==> config.mk <==
export PLATFORM = ihp-sg13g2
export DESIGN_NAME = count_serializer
export DESIGN_NICKNAME = d
export VERILOG_FILES = /design/src/rtl/count_serializer.sv
export SDC_FILE = /design/constraint.sdc
export NUM_CORES = 1
export LEC_CHECK = 0
export BUFFER_PORTS_ARGS = -buffer_cell sg13g2_buf_2
export CAP_MARGIN = 20
export CORE_AREA = 20 20 83 86
export DETAILED_ROUTE_END_ITERATION = 16
export DIE_AREA = 0 0 103 106
export PLACE_DENSITY = 0.52
export SLEW_MARGIN = 15
export SYNTH_ARGS = -nofsm -noshare
export SYNTH_HDL_FRONTEND = slang
export SYNTH_SLANG_ARGS = --single-unit
==> constraint.sdc <==
create_clock -name clock -period 0.8 [get_ports clock]
set_input_delay 0.12 -clock clock [delete_from_list [all_inputs] [get_ports clock]]
set_output_delay 0.12 -clock clock [all_outputs]
set_load 0.01 [all_outputs]
==> src/rtl/count_serializer.sv <==
// Frame serializer: accepts a WIDTH-bit word when idle and sends it as
// start bit (0), data LSB first, stop bit (1), each held CLKS_PER_BIT cycles.
module count_serializer #(
  parameter int WIDTH        = 4,
  parameter int CLKS_PER_BIT = 4
) (
  input  logic             clock,
  input  logic             reset,
  input  logic [WIDTH-1:0] in_data,
  input  logic             in_valid,
  output logic             in_ready,
  output logic             tx,
  output logic             busy
);

  localparam int CNT_W = (CLKS_PER_BIT > 1) ? $clog2(CLKS_PER_BIT) : 1;
  localparam int IDX_W = (WIDTH > 1) ? $clog2(WIDTH) : 1;
  localparam logic [CNT_W-1:0] CNT_LAST = CNT_W'(CLKS_PER_BIT - 1);
  localparam logic [IDX_W-1:0] IDX_LAST = IDX_W'(WIDTH - 1);

  typedef enum logic [1:0] {
    S_IDLE,
    S_START,
    S_DATA,
    S_STOP
  } state_e;

  state_e             state_q, state_d;
  logic               tx_q, tx_d;
  logic [CNT_W-1:0]   cnt_q, cnt_d;
  logic [IDX_W-1:0]   idx_q, idx_d;
  logic [WIDTH-1:0]   shreg_q, shreg_d;

  logic               accept;
  logic               bit_end;
  logic [WIDTH-1:0]   shreg_shift;

  // Ready is decoded from the state register only, so in_valid never
  // reaches in_ready combinationally.
  assign in_ready    = (state_q == S_IDLE);
  assign busy        = ~in_ready;
  assign tx          = tx_q;
  assign accept      = in_valid & in_ready;
  assign bit_end     = (cnt_q == CNT_LAST);
  assign shreg_shift = shreg_q >> 1;

  // tx_d is computed from the state being entered, so the registered tx
  // changes on the same edge as the state.
  always_comb begin
    // NOTE: every signal gets a default first; a path that leaves one
    // unassigned would infer a latch.
    state_d = state_q;
    tx_d    = tx_q;
    cnt_d   = cnt_q;
    idx_d   = idx_q;
    shreg_d = shreg_q;

    unique case (state_q)
      S_IDLE: begin
        cnt_d = '0;
        idx_d = '0;
        tx_d  = 1'b1;
        if (accept) begin
          state_d = S_START;
          shreg_d = in_data;
          tx_d    = 1'b0;
        end
      end

      S_START: begin
        if (bit_end) begin
          state_d = S_DATA;
          cnt_d   = '0;
          idx_d   = '0;
          tx_d    = shreg_q[0];
        end else begin
          cnt_d = cnt_q + CNT_W'(1);
        end
      end

      S_DATA: begin
        if (bit_end) begin
          cnt_d = '0;
          if (idx_q == IDX_LAST) begin
            state_d = S_STOP;
            tx_d    = 1'b1;
          end else begin
            idx_d   = idx_q + IDX_W'(1);
            shreg_d = shreg_shift;
            tx_d    = shreg_shift[0];
          end
        end else begin
          cnt_d = cnt_q + CNT_W'(1);
        end
      end

      S_STOP: begin
        if (bit_end) begin
          state_d = S_IDLE;
          cnt_d   = '0;
          tx_d    = 1'b1;
        end else begin
          cnt_d = cnt_q + CNT_W'(1);
        end
      end

      default: begin
        state_d = S_IDLE;
        tx_d    = 1'b1;
        cnt_d   = '0;
        idx_d   = '0;
      end
    endcase
  end

  // NOTE: sequential state uses non-blocking assignments so every flop
  // samples the pre-edge value of every other flop.
  always_ff @(posedge clock) begin
    if (reset) begin
      state_q <= S_IDLE;
      tx_q    <= 1'b1;
      cnt_q   <= '0;
      idx_q   <= '0;
      // NOTE: the shift register is cleared on reset so an aborted word
      // cannot linger in the datapath.
      shreg_q <= '0;
    end else begin
      state_q <= state_d;
      tx_q    <= tx_d;
      cnt_q   <= cnt_d;
      idx_q   <= idx_d;
      shreg_q <= shreg_d;
    end
  end

endmodule

# After elaboration in Yosys (flattened, before gate mapping)
# Cells that the tools add are included.
dict set report totals {
  ff_bits 11
  out_inout_bits 3
  rom_bits 0
  mem_count 0
  latchBits 0
  elab_cells 49
  ram_bits 0
}
dict set report op_classes {
  addsub 2
  n_mux 21
  bitwise 2
  n_div 0
  reduce_logical 8
  eq_ne 11
  n_mul 0
  n_lt_le_gt_ge 0
  shift 0
}
# operator n
set ops {}
lappend ops {{2-bit 2-to-1 mux} 8}
lappend ops {{4-bit 2-to-1 mux} 3}
lappend ops {{2-bit inequality test, second input constant} 5}
lappend ops {{2-bit == test, second input constant} 4}
lappend ops {{2-bit case mux with 4 select lines} 1}
lappend ops {{4-bit case mux with 2 select lines} 1}
lappend ops {{4-bit AND reduction} 2}
lappend ops {{2-bit case mux with 3 select lines} 1}
lappend ops {{1-bit 2-to-1 mux} 5}
lappend ops {{5-bit AND reduction} 1}
lappend ops {{2-bit by 1-bit adder with 2-bit output, second input constant} 2}
lappend ops {{1-bit case mux with 4 select lines} 1}
lappend ops {{2-bit case mux with 2 select lines} 1}
lappend ops {{3-bit AND reduction} 1}
lappend ops {{3-bit nonzero test} 1}
lappend ops {{3-bit OR reduction} 1}
lappend ops {{2-bit by 1-bit == test with 1-bit output, second input constant} 1}
lappend ops {{2-bit zero test} 1}
lappend ops {{2-bit by 1-bit inequality test with 1-bit output, second input constant} 1}
lappend ops {{2-bit nonzero test} 1}
lappend ops {{1-bit bitwise AND} 1}
lappend ops {{1-bit NOT} 1}

# Longest topological paths before layout
# Gate-level depths: netlist of the first run.
dict set report depth {
  word_depth 4
  depth_mapped 6
  ltp_nobuf 4
}

# Worst setup path after synthesis of the first run
# OpenSTA, ideal clock, no wires.
dict set report synth_path {
  kind {register to register}
  start {register state_q[0]}
  end {register tx_q, in the netlist tx}
  period_less_slack_ps 871
  required_ps 671
  slack_ps -71
  path_stages_with_launch 6
  arrival_ps 742
  cell_sequence {dfrbpq_1 > buf_8 > nor2_1 > inv_1 > a221oi_1 > a22oi_1}
}
dict set report synth_via {
  elab_chain_cells 4
}
# element line_no
set synth_rtl {}
lappend synth_rtl {{start: declaration} 28} ;# state_e state_q, state_d;
lappend synth_rtl {{start signal: assignment} 128} ;# state_q <= state_d;
lappend synth_rtl {{2-bit zero test *} 40} ;# assign in_ready = (state_q == S_IDLE);
lappend synth_rtl {{named net in_ready} 11} ;# output logic in_ready,
lappend synth_rtl {{1-bit bitwise AND} 43} ;# assign accept = in_valid & in_ready;
lappend synth_rtl {{1-bit 2-to-1 mux} 63} ;# if (accept) begin
lappend synth_rtl {{1-bit case mux with 4 select lines *} 58} ;# unique case (state_q)
lappend synth_rtl {{end signal: assignment} 129} ;# tx_q <= tx_d;
lappend synth_rtl {{end: declaration} 29} ;# logic tx_q, tx_d;
# Mark *: on every way through the listed nets, which the timed path passes. The rest lies on a longest branch.
# A chain may end at the register's enable or synchronous reset.

# Worst setup path after layout of the first run
dict set report layout_path {
  start {register cnt_q[0]}
  end {register shreg_q[3]}
}
dict set report layout_via {
  elab_chain_cells 3
}
# element line_no
set layout_rtl {}
lappend layout_rtl {{start: declaration} 30} ;# logic [CNT_W-1:0] cnt_q, cnt_d;
lappend layout_rtl {{start signal: assignment} 130} ;# cnt_q <= cnt_d;
lappend layout_rtl {{2-bit == test} 44} ;# assign bit_end = (cnt_q == CNT_LAST);
lappend layout_rtl {{2-bit inequality test (no line)} n/a}
lappend layout_rtl {{4-bit AND reduction (no line)} n/a}
lappend layout_rtl {{end signal: assignment} 132} ;# shreg_q <= shreg_d;
lappend layout_rtl {{end: declaration} 32} ;# logic [WIDTH-1:0] shreg_q, shreg_d;
# Every way passes these cells.

==> impl_metrics.tcl, run 1 <==
set metrics [dict create \
    outcome "complete, but fails checks" \
    violations "setup timing" \
    first_pass_iters 4 \
    area_growth_pct 36.1 \
    viasPerCell 4.96 \
    rsz0062_at_grt "yes" \
    clock_latency_ns 0.17 \
    num_vias 555 \
    crit_fanout 8 \
    die_x_um 103 \
    grt_max_degree 9 \
    nNetsFinal 120 \
    r2r_setup_slack_ns -0.10 \
    grt-ovfl-total 0 \
    avgSynthCellArea_um2 16.7 \
    crit_start "cnt_q[0]$_SDFF_PP0_" \
    clock_sinks 11 \
    setup_violations 10 \
    cts_tree "done" \
    p_leak_nw 149 \
    antenna_found_initial 0 \
    post-place-ws_ns -0.0735 \
    syn_inst 66 \
    wl_um 2090 \
    hold_violations 0 \
    grt_pass1_vias 574 \
    port_buffers 9 \
    core_area_mm2 0.00377 \
    die-area_mm2 0.0109 \
    drive_gt1_share_pct 25.9 \
    layout_commonest_cell "buf_1" \
    required_ns 0.85 \
    setup_tns_ns -0.589 \
    maxSlewViolCount 0 \
    yosys_warnings 1 \
    power_density_mw_per_mm2 732 \
    wl_per_cell_um 18.6 \
    htree_levels 1 \
    hold_end "state_q[1]$_SDFFE_PP0P_" \
    cts_buffers 3 \
    min_from "reset" \
    hold_depth 2 \
    tapCellCount 0 \
    max_freq_mhz 1110 \
    startpoint_type "flop" \
    synth_area_mm2 0.00110 \
    ys_ff_latch 11 \
    period_share_pct 113 \
    worst_slew_margin_rel_pct 95.0 \
    cp.arrival_ns 0.95 \
    finalClockSkew_ns 0.00672 \
    die_y_um 106 \
    final.fill_count 244 \
    ant_nets 0 \
    ys_types 21 \
    drc 0 \
    final_cell_mix "buf_1, buf_2, tiehi" \
    cts_hold_buf 0 \
    cts_buffer_depth 2 \
    gp_congestion 0.453 \
    start_util_pct 29.1 \
    synth_area_leader_cell "dfrbpq_1" \
    fin_crit_ns 0.901 \
    rows 16 \
    track_usage_pct 3.07 \
    timing.rr.start "cnt_q[0]$_SDFF_PP0_" \
    dp_hpwl_um 1600 \
    path_class "reg2reg" \
    vdd_drop_max_uv 2140 \
    setup_ws_ns -0.101 \
    yosys-top-cells-area "dfrbpq_1, mux2_1, buf_8" \
    cp-end-kind "flop" \
    diodes 0 \
    fin_util_pct 39.7 \
    yosysSeqAreaShare_pct 49.0 \
    multi_input_comb_area_um2 499 \
    drv_cap 0 \
    drt_iter0_markers 42 \
    timing.rr.end "shreg_q[3]$_SDFFE_PP0P_" \
    cts_root_buf "buf_2" \
    io_pins 10 \
    fanout_violations 0 \
    grt_pass1_wl_um 3520 \
    min_path_type "in2reg" \
    clkSlewWorstSetupHoldPaths_ns 0.08 \
    reg2reg_depth 5 \
    worstMarginPinSlew_ns 0.126 \
    synth_top_area_share_pct 49.0 \
    regArea_um2 544 \
]
[worst max-delay path by stage]
stage | to | slack [ns] | cells after the start
finish | shreg_q[3]$_SDFFE_PP0P_ | -0.10 | 5
global route | shreg_q[3]$_SDFFE_PP0P_ | -0.15 | 5
CTS | shreg_q[3]$_SDFFE_PP0P_ | -0.09 | 5
detailed placement | shreg_q[3]$_SDFFE_PP0P_ | -0.07 | 5
global placement | shreg_q[3]$_SDFFE_PP0P_ | -0.05 | 5
floorplan | shreg_q[3]$_SDFFE_PP0P_ | -0.06 | 6
[per-layer routing]
| metal | GRT usage (%) | wire, µm |
|---|---|---|
| Metal5 | 0 | 0 |
| Metal2 | 9.66 | 1300 |
| Metal4 | 0 | 112 |
| Metal3 | 3.59 | 680 |
[area by class of cell]
cell class,instances,area share [%]
clock buffers,3,1.82
clock inverters,1,0.364
inverters,4,1.45
multi-input cells,46,33.3
flip-flops and latches,11,36.4
tie cells,11,5.33
repair buffers,36,21.3
[cell usage after synthesis]
master / instances
buf_8: 2
or3_1: 1
o21ai_1: 2
nand2b_2: 1
nand3_1: 3
nor3_1: 5
xnor2_1: 2
a22oi_1: 2
inv_1: 4
a21oi_1: 5
and2_1: 3
nor2_1: 4
buf_1: 1
mux2_1: 3
nand2_1: 6
tiehi: 1
nor4_1: 1
nand2b_1: 5
buf_2: 1
a221oi_1: 3
dfrbpq_1: 11
[flip-flops by register name, indices dropped and copies added, names as in the netlist]
signal,flops
cnt_q,2
state_q,2
idx_q,2
shreg_q,4
tx,1
[power breakdown]
part           switching (mW)  internal, mW  total (mW)
clock                   0.128        0.0791       0.208
combinational          0.0514        0.0626       0.114
sequential             0.0114         0.762       0.773
total                   0.191         0.904        1.10
[metrics by stage]
stage               hold slack [ns]  power (mW)  std cells  cell area, µm²
finish                        0.118        1.10        112            1500
global placement              0.299       0.882        103            1360
floorplan                     0.234       0.847         76            1180
CTS                           0.121        1.09        111            1440
global route                  0.116        1.14        112            1500
detailed placement            0.297       0.883        103            1360
[timing repair]
action                                  in CTS  in global routing
resized for setup                           10                  5
endpoints found under the setup margin      11                 11
pin swaps                                   10                  5
setup buffers                                5                  1
[critical path, stage by stage (launching register included)]
cell,delay (ns)
dfrbpq_2,0.22
nand3_1,0.10
a221oi_1,0.15
buf_2,0.14
nand3_1,0.09
a21oi_1,0.07
[logic make-up (layout without fill, tap and decap cells)]
group	count (synthesis)	in the layout	share of synthesized area, %
multiplexers	3	3	4.95
XOR/XNOR	2	2	2.64
AND/OR/NAND/NOR	29	29	23.3
other	1	11	0.660
buffers and inverters	8	44	7.76
AO/OA/AOI/OAI	12	12	11.7
flip-flops	11	11	49.0
No activity file was read; power rests on OpenSTA's default activity.
==> run 2: changes to the inputs <==
--- a/config.mk
+++ b/config.mk
@@ -7,10 +7,12 @@
 export LEC_CHECK = 0
 export BUFFER_PORTS_ARGS = -buffer_cell sg13g2_buf_2
 export CAP_MARGIN = 20
+export CELL_PAD_IN_SITES_DETAIL_PLACEMENT = 1
+export CELL_PAD_IN_SITES_GLOBAL_PLACEMENT = 1
 export CORE_AREA = 20 20 83 86
 export DETAILED_ROUTE_END_ITERATION = 16
 export DIE_AREA = 0 0 103 106
-export PLACE_DENSITY = 0.52
+export PLACE_DENSITY = 0.61
 export SLEW_MARGIN = 15
 export SYNTH_ARGS = -nofsm -noshare
 export SYNTH_HDL_FRONTEND = slang
==> run 2 against run 1 <==
The run still ends with setup timing unresolved. Die area unchanged. Global-route usage rose by 0.37 points. First-iteration DRC count shrank 33%.
==> impl_metrics.tcl, run 2 (synthesized netlist as in run 1, its figures left out) <==
set metrics [dict create \
    holdWs_ns 0.140 \
    final_cells 120 \
    final_cell_mix "buf_1, buf_2, tiehi" \
    period_share_pct 114 \
    timing.rr.start "state_q[1]$_SDFFE_PP0P_" \
    drc 0 \
    start_util_pct 29.1 \
    timing.rr.end "shreg_q[0]$_SDFFE_PP0P_" \
    fanout_violations 0 \
    pwr-share-comb_pct 11.1 \
    endpoint "shreg_q[0]$_SDFFE_PP0P_" \
    violations "setup timing" \
    wl_per_cell_um 20.4 \
    layout_commonest_cell "buf_1" \
    stdcell_area_mm2 0.00153 \
    ant_nets 0 \
    htree_levels 1 \
    tapCellCount 0 \
    path_class "reg2reg" \
    reg2reg_depth 6 \
    largest_register "shreg_q" \
    dr_wl_metal3_um 777 \
    largest_reg_flops 4 \
    cts_buffer_depth 2 \
    p_int_uw 905 \
    drv_cap 0 \
    drive_gt1_share_pct 22.5 \
    hold_violations 0 \
    clock_latency_ns 0.17 \
    dp_cells 105 \
    die_y_um 106 \
    grt_max_degree 9 \
    startpoint_type "flop" \
    wl_metal2_um 1580 \
    finalClockSkew_ns 0.00683 \
    drt_iter0_markers 28 \
    maxSlewViolCount 0 \
    gp_congestion 0.453 \
    io_pins 10 \
    fin_crit_ns 0.910 \
    antenna_found_initial 0 \
    rows 16 \
    setup_violations 11 \
    r2r_setup_slack_ns -0.11 \
    final.fill_count 288 \
    die_x_um 103 \
    required_ns 0.86 \
    setup_ws_ns -0.110 \
    grt-ovfl-total 0 \
    worst_slew_margin_rel_pct 93.1 \
    nNetsFinal 128 \
    cts_root_buf "buf_2" \
    vdd_drop_max_uv 2870 \
    rsz0062_at_grt "yes" \
    worstMarginPinSlew_ns 0.173 \
    port_buffers 9 \
    dp_hpwl_um 1810 \
    p_leak_nw 133 \
    clock_sinks 11 \
    power_density_mw_per_mm2 716 \
    sequentialPowerShare_pct 70.6 \
    num_vias 601 \
    pwr-share-clk_pct 18.3 \
    switchingPower_uw 188 \
    max_freq_mhz 1100 \
    grt_pass1_wl_um 4020 \
    area_growth_pct 38.8 \
    placed_area_mm2 0.00137 \
    netSwitchingFraction_pct 17.2 \
    core_area_mm2 0.00377 \
    track_usage_pct 3.44 \
    diodes 0 \
    outcome "complete, but fails checks" \
    cp.arrival_ns 0.97 \
    metal4_length_um 85 \
    cts_hold_buf 0 \
    min_path_type "in2reg" \
    cts_buffers 3 \
    clkSlewWorstSetupHoldPaths_ns 0.07 \
    cts_tree "done" \
    crit_start "state_q[1]$_SDFFE_PP0P_" \
    fin_util_pct 40.4 \
    die-area_mm2 0.0109 \
    cp-end-kind "flop" \
    viasPerCell 5.01 \
    first_pass_iters 4 \
    grt_pass1_vias 642 \
    crit_fanout 8 \
    wl_um 2450 \
]
==> run 2: power groups by stage <==
stage	logic (mW)	clock network, mW	registers [mW]
3_5_place_dp	0.105	0	0.785
6_report	0.121	0.200	0.771
4_1_cts	0.116	0.206	0.772
5_1_grt	0.136	0.233	0.772
2_1_floorplan	0.0640	0	0.783
3_3_place_gp	0.102	0	0.785
==> run 2: layout make-up <==
cell class | count | area, µm² | share of cell area [%]
Sequential cell | 11 | 543 | 35.6
Tie cell | 11 | 79.8 | 5.23
Clock buffer | 3 | 27.2 | 1.78
Multi-Input combinational cell | 46 | 484 | 31.7
Clock inverter | 1 | 5.44 | 0.357
Inverter | 4 | 23.6 | 1.55
Timing Repair Buffer | 44 | 363 | 23.8
==> run 2: layer usage <==
layer   track usage (%)  part of all wire, %  vias to the layer above
Metal2             10.8                   65                      258
Metal3             3.88                   32                       12
Metal1                -                    -                      331
Metal5                0                    0                        -
Metal4            0.230                  3.5                        0
==> run 2: timing repair <==
| item | CTS | global route |
|---|---|---|
| gates resized for setup | 11 | 0 |
| setup endpoints to repair | 13 | 13 |
| pin swaps | 5 | 5 |
| setup buffers | 4 | 7 |
==> run 2: how the worst min path moves through the flow <==
stage	cells after the start	slack, ns	from	endpoint
6_report	3	0.14	in_data[3]	shreg_q[3]$_SDFFE_PP0P_
5_1_grt	3	0.14	in_data[3]	shreg_q[3]$_SDFFE_PP0P_
4_1_cts	3	0.14	in_data[3]	shreg_q[3]$_SDFFE_PP0P_
3_5_place_dp	2	0.29	shreg_q[2]$_SDFFE_PP0P_	shreg_q[2]$_SDFFE_PP0P_
3_3_place_gp	2	0.29	shreg_q[2]$_SDFFE_PP0P_	shreg_q[2]$_SDFFE_PP0P_
2_1_floorplan	2	0.23	in_data[3]	shreg_q[3]$_SDFFE_PP0P_
==> run 2: through the flow <==
step                setup slack, ns  TNS [ns]  power (mW)
floorplan                   -0.0590    -0.200       0.847
global placement            -0.0429   -0.0845       0.887
detailed placement          -0.0854    -0.320       0.890
CTS                          -0.103    -0.509        1.09
global route                 -0.201     -1.69        1.14
finish                       -0.110    -0.674        1.09
==> run 2: critical path: stages (launching register included) <==
cell,delay (ns)
dfrbpq_2,0.21
nand2b_1,0.10
a221oi_1,0.16
buf_2,0.14
buf_1,0.08
nand2b_1,0.06
a21oi_1,0.05
==> run 3: changes to the inputs <==
--- a/config.mk
+++ b/config.mk
@@ -5,7 +5,7 @@
 export SDC_FILE = /design/constraint.sdc
 export NUM_CORES = 1
 export LEC_CHECK = 0
-export BUFFER_PORTS_ARGS = -buffer_cell sg13g2_buf_2
+export BUFFER_PORTS_ARGS = -buffer_cell sg13g2_buf_4
 export CAP_MARGIN = 20
 export CELL_PAD_IN_SITES_DETAIL_PLACEMENT = 1
 export CELL_PAD_IN_SITES_GLOBAL_PLACEMENT = 1
==> run 3 against run 2 <==
The run still ends with setup timing unresolved. Worst setup slack gained 0.031 ns. Critical endpoint is now shreg_q[3]$_SDFFE_PP0P_. Non-clock buffer count is 7 lower. First-iteration DRC count is 32% higher. Via count fell by 4.3%. Die area unchanged. Sequential share of layout area rose by 0.24 points. Largest cell class unchanged.
==> impl_metrics.tcl, run 3 (synthesized netlist as in run 1, its figures left out) <==
set metrics [dict create \
    gp_congestion 0.453 \
    grt_max_degree 9 \
    cts_tree "done" \
    worst_slew_margin_rel_pct 94.1 \
    timing.rr.end "shreg_q[3]$_SDFFE_PP0P_" \
    reg2reg_depth 5 \
    antenna_found_initial 0 \
    period_share_pct 110 \
    p_leak_nw 136 \
    outcome "complete, but fails checks" \
    cts_hold_buf 0 \
    multi_input_comb_area_um2 481 \
    drt_iter0_markers 37 \
    worstMarginPinSlew_ns 0.148 \
    fin_util_pct 40.4 \
    die_x_um 103 \
    cpPeakStageDelay_ns 0.21 \
    clock_latency_ns 0.17 \
    dr_wl_metal3_um 775 \
    nNetsFinal 121 \
    final_cell_mix "buf_1, buf_2, tiehi" \
    cpMostUsedCell "buf_2" \
    crit_start "state_q[1]$_SDFFE_PP0P_" \
    min_from "reset" \
    vdd_drop_max_uv 4680 \
    tapCellCount 0 \
    power_density_mw_per_mm2 724 \
    path_cells "buf_2 > a221oi_1 > buf_2 > nand3_1 > a21oi_1" \
    crit_fanout 8 \
    diodes 0 \
    track_usage_pct 3.18 \
    grt_pass1_wl_um 3650 \
    viasPerCell 5.09 \
    setup_ws_ns -0.0792 \
    cts_root_buf "buf_2" \
    first_pass_iters 2 \
    io_pins 10 \
    layout_commonest_cell "buf_1" \
    ant_nets 0 \
    num_vias 575 \
    cts_buffers 3 \
    cp.arrival_ns 0.92 \
    timing.rr.start "state_q[1]$_SDFFE_PP0P_" \
    largest_register "shreg_q" \
    hold_violations 0 \
    cp-end-kind "flop" \
    setup_violations 12 \
    holdWs_ns 0.103 \
    required_ns 0.84 \
    regArea_um2 546 \
    die-area_mm2 0.0109 \
    grt_pass1_vias 610 \
    area_growth_pct 38.8 \
    max_freq_mhz 1140 \
    violations "setup timing" \
    wl_um 2300 \
    htree_levels 1 \
    port_buffers 9 \
    fin_crit_ns 0.879 \
    slowest_stage "dfrbpq_2" \
    grt-ovfl-total 0 \
    drc 0 \
    cp_num_buf_inv 2 \
    start_util_pct 29.1 \
    startpoint_type "flop" \
    rsz0062_at_grt "yes" \
    path_class "reg2reg" \
    metal4_length_um 13 \
    power_mw 1.11 \
    drv_cap 0 \
    maxSlewViolCount 0 \
    final.fill_count 283 \
    largest_reg_flops 4 \
    path_delay_family "buffers and inverters" \
    rows 16 \
    endpoint "shreg_q[3]$_SDFFE_PP0P_" \
    core_area_mm2 0.00377 \
    drive_gt1_share_pct 26.5 \
    finalClockSkew_ns 0.00752 \
    worstSetupPathDepth 5 \
    cts_buffer_depth 2 \
    wl_per_cell_um 20.3 \
    dp_hpwl_um 1630 \
    clock_sinks 11 \
    min_path_type "in2reg" \
    clkSlewWorstSetupHoldPaths_ns 0.07 \
    wl_metal2_um 1510 \
    fanout_violations 0 \
    die_y_um 106 \
    r2r_setup_slack_ns -0.08 \
]
## run 3: repair_timing
item,CTS,global route
endpoints found under the hold margin,0,0
endpoints found under the setup margin,9,13
setup buffers,6,2
gates resized for setup,6,3
pin swaps,3,7
## run 3: per-layer routing
| metal | vias up | GRT usage (%) | share of wire (%) |
|---|---|---|---|
| Metal5 | - | 0 | 0 |
| Metal4 | 0 | 0 | 0.57 |
| Metal3 | 6 | 3.88 | 34 |
| Metal2 | 252 | 9.75 | 66 |
| Metal1 | 317 | - | - |
## run 3: layout make-up
type / count / area share [%]
sequential: 11 / 35.8
multi-input combinational: 46 / 31.5
tie: 11 / 5.23
clock inverter: 1 / 0.357
timing repair buffer: 37 / 23.9
clock buffer: 3 / 1.78
inverter: 4 / 1.43
## run 3: worst reg2reg max path: stages (launching register included)
cell      delay (ns)
dfrbpq_2        0.21
buf_2           0.10
a221oi_1        0.14
buf_2           0.15
nand3_1         0.08
a21oi_1         0.07
## run 3: worst min path at each step
stage,cells past startpoint,endpoint
after CTS,2,state_q[1]$_SDFFE_PP0P_
after global routing,2,state_q[1]$_SDFFE_PP0P_
after floorplan,2,shreg_q[3]$_SDFFE_PP0P_
after detailed placement,2,state_q[1]$_SDFFE_PP0P_
after global placement,2,state_q[1]$_SDFFE_PP0P_
final,2,state_q[1]$_SDFFE_PP0P_
## run 3: metrics by stage
step	instances	worst slack (ns)	TNS (ns)	cell area, µm²
detailed placement	102	-0.0628	-0.206	1410
global route	113	-0.141	-1.19	1530
CTS	112	-0.0878	-0.438	1510
floorplan	76	-0.0590	-0.200	1180
global placement	102	-0.0294	-0.0997	1410
finish	113	-0.0792	-0.474	1530
## run 3: where the power goes
group	total, mW	switching, mW	internal [mW]
registers	0.773	0.00971	0.763
logic	0.132	0.0573	0.0750
clock network	0.200	0.121	0.0789
